### src/rtl/video_timing_gen_if.sv
// Raster timing bundle: ce in, undelayed counters plus delayed sync/blank/strobe out.
// Combinational only; ce is the sole flow-control signal (no backpressure).
interface video_timing_gen_if #(
  parameter int CW = 11
);
  logic          ce;
  logic [CW-1:0] hcount;
  logic [CW-1:0] vcount;
  logic          hsync;
  logic          vsync;
  logic          hblank;
  logic          vblank;
  logic          display_enable;
  logic          line_start;
  logic          frame_start;

  modport master (
    input  ce,
    output hcount, vcount, hsync, vsync, hblank, vblank,
           display_enable, line_start, frame_start
  );

  modport slave (
    output ce,
    input  hcount, vcount, hsync, vsync, hblank, vblank,
           display_enable, line_start, frame_start
  );
endinterface

### src/rtl/video_timing_gen.sv
// Parametrised raster timing generator; timing outputs lag the counters by DELAY+1 ce edges.
// No backpressure: ce gates every register, and with ce low all state and outputs hold.
module video_timing_gen #(
  parameter int CW        = 11,
  parameter int H_ACTIVE  = 640,
  parameter int H_FP      = 16,
  parameter int H_SYNC    = 96,
  parameter int H_BP      = 48,
  parameter int V_ACTIVE  = 480,
  parameter int V_FP      = 10,
  parameter int V_SYNC    = 2,
  parameter int V_BP      = 33,
  parameter bit HSYNC_POL = 1'b0,
  parameter bit VSYNC_POL = 1'b0,
  parameter int DELAY     = 1
) (
  input  logic                 clk,
  input  logic                 reset,
  video_timing_gen_if.master   tif
);

  localparam int H_TOTAL = H_ACTIVE + H_FP + H_SYNC + H_BP;
  localparam int V_TOTAL = V_ACTIVE + V_FP + V_SYNC + V_BP;

  localparam logic [CW-1:0] H_LAST   = CW'(H_TOTAL - 1);
  localparam logic [CW-1:0] V_LAST   = CW'(V_TOTAL - 1);
  localparam logic [CW-1:0] HS_START = CW'(H_ACTIVE + H_FP);
  localparam logic [CW-1:0] HS_END   = CW'(H_ACTIVE + H_FP + H_SYNC);
  localparam logic [CW-1:0] VS_START = CW'(V_ACTIVE + V_FP);
  localparam logic [CW-1:0] VS_END   = CW'(V_ACTIVE + V_FP + V_SYNC);
  localparam logic [CW-1:0] H_ACT    = CW'(H_ACTIVE);
  localparam logic [CW-1:0] V_ACT    = CW'(V_ACTIVE);

  typedef struct packed {
    logic hsync;
    logic vsync;
    logic hblank;
    logic vblank;
    logic de;
    logic line_start;
    logic frame_start;
  } tvec_t;

  localparam tvec_t INACTIVE = tvec_t'({~HSYNC_POL, ~VSYNC_POL, 5'b11000});

  logic [CW-1:0] hcount;
  logic [CW-1:0] vcount;
  tvec_t         dec;
  tvec_t         pipe [DELAY+1];

  always_ff @(posedge clk or posedge reset) begin
    if (reset) begin
      hcount <= '0;
      vcount <= '0;
    end else if (tif.ce) begin
      if (hcount == H_LAST) begin
        hcount <= '0;
        vcount <= (vcount == V_LAST) ? '0 : vcount + CW'(1);
      end else begin
        hcount <= hcount + CW'(1);
      end
    end
  end

  // vsync decodes from vcount alone, so it can only move where vcount does: at hcount=0.
  always_comb begin
    dec             = INACTIVE;
    dec.hblank      = (hcount >= H_ACT);
    dec.vblank      = (vcount >= V_ACT);
    dec.hsync       = ((hcount >= HS_START) && (hcount < HS_END)) ? HSYNC_POL : ~HSYNC_POL;
    dec.vsync       = ((vcount >= VS_START) && (vcount < VS_END)) ? VSYNC_POL : ~VSYNC_POL;
    dec.de          = ~dec.hblank & ~dec.vblank;
    dec.line_start  = (hcount == '0);
    dec.frame_start = (hcount == '0) && (vcount == '0);
  end

  always_ff @(posedge clk or posedge reset) begin
    if (reset) begin
      for (int i = 0; i <= DELAY; i++) pipe[i] <= INACTIVE;
    end else if (tif.ce) begin
      pipe[0] <= dec;
      for (int i = 1; i <= DELAY; i++) pipe[i] <= pipe[i-1];
    end
  end

  assign tif.hcount         = hcount;
  assign tif.vcount         = vcount;
  assign tif.hsync          = pipe[DELAY].hsync;
  assign tif.vsync          = pipe[DELAY].vsync;
  assign tif.hblank         = pipe[DELAY].hblank;
  assign tif.vblank         = pipe[DELAY].vblank;
  assign tif.display_enable = pipe[DELAY].de;
  assign tif.line_start     = pipe[DELAY].line_start;
  assign tif.frame_start    = pipe[DELAY].frame_start;

endmodule

### src/flat_wrapper.sv
// flat-port wrapper written by rule: the top's interface ports become plain ports
module video_timing_gen_flat 
#(
  parameter int CW        = 11,
  parameter int H_ACTIVE  = 640,
  parameter int H_FP      = 16,
  parameter int H_SYNC    = 96,
  parameter int H_BP      = 48,
  parameter int V_ACTIVE  = 480,
  parameter int V_FP      = 10,
  parameter int V_SYNC    = 2,
  parameter int V_BP      = 33,
  parameter bit HSYNC_POL = 1'b0,
  parameter bit VSYNC_POL = 1'b0,
  parameter int DELAY     = 1
)
  (clk, reset, tif_ce, tif_hcount, tif_vcount, tif_hsync, tif_vsync, tif_hblank, tif_vblank, tif_display_enable, tif_line_start, tif_frame_start);
  video_timing_gen_if #(.CW(CW)) tif_i ();
  input  logic clk;
  input  logic reset;
  input wire logic [$bits(tif_i.ce)-1:0] tif_ce;
  output wire logic [$bits(tif_i.hcount)-1:0] tif_hcount;
  output wire logic [$bits(tif_i.vcount)-1:0] tif_vcount;
  output wire logic [$bits(tif_i.hsync)-1:0] tif_hsync;
  output wire logic [$bits(tif_i.vsync)-1:0] tif_vsync;
  output wire logic [$bits(tif_i.hblank)-1:0] tif_hblank;
  output wire logic [$bits(tif_i.vblank)-1:0] tif_vblank;
  output wire logic [$bits(tif_i.display_enable)-1:0] tif_display_enable;
  output wire logic [$bits(tif_i.line_start)-1:0] tif_line_start;
  output wire logic [$bits(tif_i.frame_start)-1:0] tif_frame_start;
  assign tif_i.ce = tif_ce;
  assign tif_hcount = tif_i.hcount;
  assign tif_vcount = tif_i.vcount;
  assign tif_hsync = tif_i.hsync;
  assign tif_vsync = tif_i.vsync;
  assign tif_hblank = tif_i.hblank;
  assign tif_vblank = tif_i.vblank;
  assign tif_display_enable = tif_i.display_enable;
  assign tif_line_start = tif_i.line_start;
  assign tif_frame_start = tif_i.frame_start;
  video_timing_gen #(.CW(CW), .H_ACTIVE(H_ACTIVE), .H_FP(H_FP), .H_SYNC(H_SYNC), .H_BP(H_BP), .V_ACTIVE(V_ACTIVE), .V_FP(V_FP), .V_SYNC(V_SYNC), .V_BP(V_BP), .HSYNC_POL(HSYNC_POL), .VSYNC_POL(VSYNC_POL), .DELAY(DELAY)) u_core (.clk(clk), .reset(reset), .tif(tif_i));
endmodule
### config.mk
export PLATFORM = ihp-sg13g2
export DESIGN_NAME = video_timing_gen_flat
export DESIGN_NICKNAME = d
export VERILOG_FILES = /design/src/rtl/video_timing_gen_if.sv /design/src/rtl/video_timing_gen.sv /design/src/flat_wrapper.sv
export SDC_FILE = /design/constraint.sdc
export NUM_CORES = 1
export LEC_CHECK = 0
export BUFFER_PORTS_ARGS = -buffer_cell sg13g2_buf_2
export CAP_MARGIN = 20
export CORE_ASPECT_RATIO = 1.2
export CORE_MARGIN = 35
export CORE_UTILIZATION = 50
export DETAILED_ROUTE_END_ITERATION = 7
export PLACE_DENSITY = 0.73
export RECOVER_POWER = 50
export SETUP_SLACK_MARGIN = 0.1
export SLEW_MARGIN = 5
export SYNTH_ARGS = -nofsm -noshare
export SYNTH_HDL_FRONTEND = slang
export SYNTH_SLANG_ARGS = --single-unit
### constraint.sdc
create_clock -name clk -period 1 [get_ports clk]
set_input_delay 0.2 -clock clk [delete_from_list [all_inputs] [get_ports clk]]
set_output_delay 0.2 -clock clk [all_outputs]
set_load 0.02 [all_outputs]
# == Yosys cells after proc, flatten, opt, wreduce, memory -nomap -nowiden ==
# Index checks and enable logic that the tools add are counted.
# word_totals
input_bits,3
output_inout_bits,29
ff_bits,36
# classes
n_eq_ne,2
n_addsub,2
bitwise_logic,3
n_lt_le_gt_ge,6
n_reduce_logical,6
n_mux,4
# op_table
op,count
$add 11x1->11 const B,2
$eq 11x10->1 const B,2
$ge 11x10->1 const B,2
$ge 11x9->1 const B,2
$logic_not 11->1,2
$mux 11,2
$lt 11x10->1 const B,1
$lt 11x9->1 const B,1
$logic_and 1x1->1,3
$mux 1,2
$not 1->1,2
$reduce_and 2->1,1
$and 1x1->1,1

# == Depth between registers and ports, before layout ==
# Gate-level depths: netlist (run 1).
# depth
ltp_word,3
ltp_mapped,5
mapped_depth_nobuf,4

# == Worst setup path before layout (run 1) ==
# No wires, ideal clock.
# synth_timing
kind,reg2reg
from,register u_core.hcount[1] (netlist: u_core.tif.hcount[1])
to,register u_core.vcount[6] (netlist: u_core.tif.vcount[6])
n_path_buf,1
t_required_ns,0.874
stages_incl_launch_ff,6
arrival_ns,0.998
path_slack_ns,-0.124
path_cell_list,dfrbpq_1 > and4_1 > nand3_1 > buf_4 > nor4_2 > xor2_1
# synth_between
elab_chain_len,2
# synth_lines
item,line,source
from (decl),video_timing_gen.sv:46,logic [CW-1:0] hcount;
from (signal assigned),video_timing_gen.sv:60,hcount <= hcount + CW'(1);
$eq 11x10->1,video_timing_gen.sv:56,if (hcount == H_LAST) begin
$reduce_and 2->1 (no line),--,
to (signal assigned),video_timing_gen.sv:58,vcount <= (vcount == V_LAST) ? '0 : vcount + CW'(1);
to (decl),video_timing_gen.sv:47,logic [CW-1:0] vcount;
# Every way passes these cells.
# A chain may end at the register's enable or synchronous reset.

# == Worst setup path in the final report (run 1) ==
# layout_timing
from,register u_core.hcount[0] (netlist: u_core.tif.hcount[0])
to,register u_core.pipe[8] (netlist bit)
# layout_between
elab_chain_len,1
# layout_lines
item,line,source
$logic_not 11->1,video_timing_gen.sv:73,dec.line_start = (hcount == '0);
to (decl),video_timing_gen.sv:49,tvec_t pipe [DELAY+1];
# Every way passes these cells.

==> metrics.cfg, run 1 <==
[run_status]
status = finished with violations
violations = setup timing

[synth]
synth.area.mux_share = 0.0407
synth_flop_cell = dfrbpq_1
synth-compound-area-share = 0.0540
synth.cell_area_um2 = 3120
synth_nets = 170
synth-xor-area-share = 0.0697
synth-seq-area-share = 0.564
syn_avg_cell_area_um2 = 18.7
synth_cell_types = 24
yosys.area_share.simple = 0.229
synth_comb_area_leader = simple AND/OR/NAND/NOR gates
synth_area_leader_cell = dfrbpq_1
synthTopCellsByArea = dfrbpq_1 56%, xnor2_1 4.2%, mux2_1 4.1%, nand3_1 4.1%, o21ai_1 4.1%
synth_seq_cells = 36
yosys.area.top_type_share = 0.564
yosysWarnings = 1
syn_inst = 167

[die]
io_pins = 32
row_count = 22
taps = 0
die_area_um2 = 22300
die_y_um = 157
start_util = 0.522
die_w_um = 142
core-area_um2 = 5990

[sta]
hold_viol = 0
rsz0062_at_grt = yes
drv_fanout = 0
holdWs_ps = 270
post-route-min-period_ps = 1090
finClkSkew_ps = 6.97
finalCritPeriodShare = 1.09
finalWorstSetupSlack_ps = -90.6
worst_pin_slew_ps = 252
fmax_mhz = 917
setup-violations-final = 17
drv_slew = 0
relSlewSlack = 0.899

[global_routing]
gr-usage-metal3 = 0.0573
grt-ovfl-total = 0
grt_usage = 0.0428
grt.busiest_layer = Metal2
use_metal2 = 0.119
grt_use_metal4 = 0.00184
grt_pass1_vias = 1521
antenna_found_initial = 0
grt_max_degree = 9
grt_pass1_wl_um = 10300

[drt]
vias_per_cell = 5.94
drc_errors = 0
num_vias = 1639
drt-wirelength-per-cell_um = 27.1
firstDrtPassIters = 4
routed_wl_um = 7480
ant_nets = 0
drtIter0Drc = 106

[critical_path]
worstPathArrival_ps = 1180
cp-end-kind = flip-flop
worstSetupPathType = flip-flop to flip-flop
worstPathRequired_ps = 1090
crit_fanout = 3
startpoint_type = flip-flop

[hold_path]
hp-class = input pin to flip-flop

[power]
p_leak_nw = 138
ir_worst_vdd_v = 0.0163
power_density_nw_per_um2 = 1080

[finish]
n_antenna_cell = 0
nets = 275
syn_to_final_growth_pct = 38.7
drive_above_1_share = 0.341

[cts]
cts-root-buf = buf_4
cts_max_level = 3
cts_num_sinks = 36
cts_tree = done
cts.path.max_buffers = 2
clk_latency_ps = 220
cts_buffers = 9
path_clk_slew_ps = 40

[placed_design]
gp_congestion = 0.495
post-dp-hpwl_um = 5300
pre_cts_ws_ps = -172
port_buffers = 31

[flow_run]
drv.max_cap_violation_count = 0

-- registers in the layout, indices dropped and copies added, names as in the netlist --
register / count
u_core.pipe: 7
u_core.tif.display_enable: 1
u_core.tif.vcount: 11
u_core.tif.vblank: 1
u_core.tif.vsync: 1
u_core.tif.hsync: 1
u_core.tif.hcount: 11
u_core.tif.hblank: 1
u_core.tif.line_start: 1
u_core.tif.frame_start: 1
-- worst paths after layout --
path,startpoint,to,slack [ps],cells after the start
worst min register to register,u_core.pipe[9]$_DFFE_PP0P_,u_core.pipe[9]$_DFFE_PP0P_,300,2
worst min-delay path,tif_ce,u_core.tif.hcount[0]$_DFFE_PP0P_,270,3
min in group asynchronous,reset,u_core.tif.vcount[7]$_DFFE_PP0P_,320,2
max in group asynchronous,reset,u_core.tif.hcount[4]$_DFFE_PP0P_,360,3
worst max-delay path,u_core.tif.hcount[0]$_DFFE_PP0P_,u_core.pipe[8]$_DFFE_PP0P_,-90,7
worst max register to register,u_core.tif.hcount[0]$_DFFE_PP0P_,u_core.pipe[8]$_DFFE_PP0P_,-90,7
-- critical path, stage by stage, from the launching register on --
cell and delay (ps):
dfrbpq_2 190, buf_1 90, buf_8 80, buf_2 90, nor4_2 140, nand4_1 210
buf_1 130, o21ai_1 40
-- placed cells by master, fill, tap and decap left out, drive strengths merged, types with 3 or more instances in the layout --
cell type and n:
nor4 8, xor2 6, mux2 7, xnor2 9, buf 110, nor2b 4, dfrbpq 36, nand3 14
nor3 10, nand4 8, inv 19, o21ai 14, nand2 17, and4 3
-- power breakdown --
group          switching [mW]  internal, mW  total, mW
Clock                   0.342         0.364      0.706
Sequential              0.126          2.27       2.40
Combinational           0.792         0.789       1.58
-- cells by family after synthesis --
kind of cell / count (synthesis)
mux: 7
compound gates: 18
flops: 36
xor+xnor: 15
simple gates: 71
buf+inv: 20
-- Yosys cell counts, types with 3 or more instances --
cell / n
o21ai_1: 14
nand4_1: 8
inv_1: 15
nand2_1: 17
dfrbpq_1: 36
nand3_1: 14
nor3_1: 10
nor4_1: 4
buf_1: 3
xnor2_1: 9
xor2_1: 6
mux2_1: 7
nor2b_1: 4
nor4_2: 4
and4_1: 3
-- stage by stage --
step | util | total power [mW] | setup TNS [ps] | instance area (µm²) | std cells
CTS | 0.681 | 4.41 | -206 | 4080 | 264
floorplan | - | 3.04 | -218 | 3190 | 167
global placement | 0.631 | 3.54 | -911 | 3780 | 237
detailed placement | 0.631 | 3.60 | -1430 | 3780 | 237
finish | 0.724 | 4.69 | -653 | 4330 | 276
global route | 0.724 | 4.88 | -1730 | 4330 | 276
-- cell type report --
| type | count | area, µm² |
|---|---|---|
| inverter | 15 | 81.6 |
| clock buffer | 11 | 145 |
| sequential | 36 | 1790 |
| multi-input combinational | 111 | 1310 |
| timing repair buffer | 99 | 983 |
| clock inverter | 4 | 21.8 |
| fill | 252 | 1650 |
-- metal layers --
metal   wire length (µm)  vias up
Metal5                 0        -
Metal4               401        0
Metal3              2740       68
Metal1                 -      830
Metal2              4340      741
-- timing repair --
| action | 4_1_cts | 5_1_grt |
|---|---|---|
| pin swaps | 14 | 17 |
| gates resized for setup | 14 | 24 |
| setup endpoints to repair | 19 | 33 |
| setup buffers | 12 | 12 |
| hold buffers | 0 | 0 |
Power figures use the tool's default switching activity.
==> run 2: changes to the inputs <==
--- a/config.mk
+++ b/config.mk
@@ -12,7 +12,6 @@
 export CORE_UTILIZATION = 50
 export DETAILED_ROUTE_END_ITERATION = 7
 export PLACE_DENSITY = 0.73
-export RECOVER_POWER = 50
 export SETUP_SLACK_MARGIN = 0.1
 export SLEW_MARGIN = 5
 export SYNTH_ARGS = -nofsm -noshare
==> metrics.cfg, run 2 (synthesis results as in run 1) <==
[drt]
routed_wl_um = 7480  ; about the same
drc_errors = 0  ; unchanged
drtIter0Drc = 107  ; +0.94%
firstDrtPassIters = 4  ; unchanged
vias_per_cell = 5.95  ; +0.18%
drt-wirelength-per-cell_um = 27.1  ; about the same
num_vias = 1642  ; +0.18%
ant_nets = 0  ; unchanged

[cts]
cts_max_level = 3  ; unchanged
cts_num_sinks = 36  ; unchanged
clk_latency_ps = 220  ; about the same
cts_tree = done
cts-root-buf = buf_4
cts_buffers = 9  ; unchanged
path_clk_slew_ps = 40  ; about the same
cts.path.max_buffers = 2  ; unchanged

[global_routing]
grt_pass1_vias = 1521  ; unchanged
grt_pass1_wl_um = 10300  ; unchanged
grt_usage = 0.0428  ; unchanged
grt_max_degree = 9  ; unchanged
antenna_found_initial = 0  ; unchanged
grt-ovfl-total = 0  ; unchanged

[critical_path]
crit_cells = 7  ; unchanged
worstSetupPathType = flip-flop to flip-flop
worstPathArrival_ps = 1180  ; about the same
cpMostUsedCell = buf_1
r2r_end = u_core.pipe[8]$_DFFE_PP0P_
crit_family = buffers and inverters
slowest_stage = nand4_1
worstPathRequired_ps = 1090  ; about the same
ff2ff_path_depth = 7  ; unchanged
cp-end-kind = flip-flop
cp_cell_sequence = buf_1, buf_8, buf_2, nor4_2, nand4_1, buf_1, o21ai_1
cpPeakStageDelay_ps = 210  ; about the same
startpoint_type = flip-flop
ff2ff_setup_slack_ps = -90  ; about the same
r2r_start = u_core.tif.hcount[0]$_DFFE_PP0P_
crit_fanout = 3  ; unchanged
crit_path_end = u_core.pipe[8]$_DFFE_PP0P_
critPathBufInv = 4  ; unchanged
startpoint = u_core.tif.hcount[0]$_DFFE_PP0P_

[die]
core-area_um2 = 5990  ; unchanged
taps = 0  ; unchanged
row_count = 22  ; unchanged
start_util = 0.522  ; unchanged
io_pins = 32  ; unchanged
die_area_um2 = 22300  ; unchanged
die_w_um = 142  ; unchanged
die_y_um = 157  ; unchanged

[power]
power_density_nw_per_um2 = 1080  ; about the same
p_leak_nw = 139  ; +0.17%
ir_worst_vdd_v = 0.0163  ; about the same

[placed_design]
post-dp-hpwl_um = 5300  ; unchanged
gp_congestion = 0.495  ; unchanged
pre_cts_ws_ps = -172  ; unchanged
dpl-instance-area_um2 = 3780  ; unchanged
port_buffers = 31  ; unchanged

[sta]
drv_slew = 0  ; unchanged
hold_viol = 0  ; unchanged
drv_fanout = 0  ; unchanged
finalCritPeriodShare = 1.09  ; about the same
post-route-min-period_ps = 1090  ; -0.573 ps
finClkSkew_ps = 6.97  ; -0.00251 ps
relSlewSlack = 0.899  ; about the same
rsz0062_at_grt = yes
fmax_mhz = 917  ; about the same
finalWorstSetupSlack_ps = -90.1  ; +0.573 ps
setup-violations-final = 17  ; unchanged
worst_pin_slew_ps = 254  ; +1.68 ps

[finish]
final_area_um2 = 4340  ; +0.13%
syn_to_final_growth_pct = 38.9
fillers = 249  ; -1.2%
mostFrequentLayoutCells = 47 x buf_1, 41 x buf_2, 20 x dfrbpq_1
final_common_cell = buf_1
nets = 275  ; unchanged
n_antenna_cell = 0  ; unchanged
reg.largest.list = u_core.tif.hcount: 11 flops, u_core.tif.vcount: 11 flops, u_core.pipe: 7 flops
drive_above_1_share = 0.351  ; +0.0109

[run_status]
status = finished with violations
violations = setup timing

[hold_path]
hp-class = input pin to asynchronous set/reset pin

[flow_run]
drv.max_cap_violation_count = 0  ; unchanged

==> run 2: changes by cell type in the layout (fill, tap and decap cells not counted) <==
cell	before	now
buf_1	49	47
buf_2	39	41
inv_1	19	18
inv_2	0	1
==> run 2: layout make-up <==
| cell class | count | area [µm²] | area share |
|---|---|---|---|
| timing repair buffer | 99 | 987 | 0.228 |
| clock inverter | 4 | 21.8 | 0.00502 |
| sequential | 36 | 1790 | 0.413 |
| inverter | 15 | 83.5 | 0.0192 |
| clock buffer | 11 | 145 | 0.0335 |
| multi-input combinational | 111 | 1310 | 0.302 |
==> run 2: how the worst min path moves through the flow <==
stage | startpoint | to | cells after the start
2_1_floorplan | u_core.pipe[11]$_DFFE_PP1P_ | u_core.tif.hblank$_DFFE_PP1P_ | 2
3_3_place_gp | u_core.pipe[13]$_DFFE_PP1P_ | u_core.tif.hsync$_DFFE_PP1P_ | 2
3_5_place_dp | u_core.pipe[9]$_DFFE_PP0P_ | u_core.pipe[9]$_DFFE_PP0P_ | 2
4_1_cts | reset | u_core.tif.vcount[7]$_DFFE_PP0P_ | 2
5_1_grt | reset | u_core.tif.vcount[7]$_DFFE_PP0P_ | 2
6_report | reset | u_core.tif.vcount[7]$_DFFE_PP0P_ | 2
==> run 2: repair_timing <==
item	4_1_cts	5_1_grt
resized for setup	14	24
pin swaps	14	17
setup endpoints to repair	19	33
hold buffers	0	0
setup buffers	12	12
==> run 2: per-stage QoR <==
step | setup TNS, ps | total power [mW] | hold slack, ps | utilization | instances
after CTS | -206 | 4.41 | 245 | 0.681 | 264
after detailed placement | -1430 | 3.60 | 283 | 0.631 | 237
after floorplan | -218 | 3.04 | 262 | - | 167
after global routing | -1730 | 4.88 | 232 | 0.725 | 276
final | -634 | 4.69 | 239 | 0.725 | 276
after global placement | -911 | 3.54 | 275 | 0.631 | 237
==> run 2: per-layer routing <==
metal	vias to the layer above	global-route usage	wire, µm
Metal5	-	0	0
Metal2	746	0.119	4340
Metal4	0	0.00184	405
Metal3	66	0.0573	2730
Metal1	830	-	-
==> run 2: power by group <==
group / switching [mW] / internal [mW]
registers: 0.126 / 2.27
clock network: 0.342 / 0.364
logic: 0.792 / 0.789
total: 1.26 / 3.43
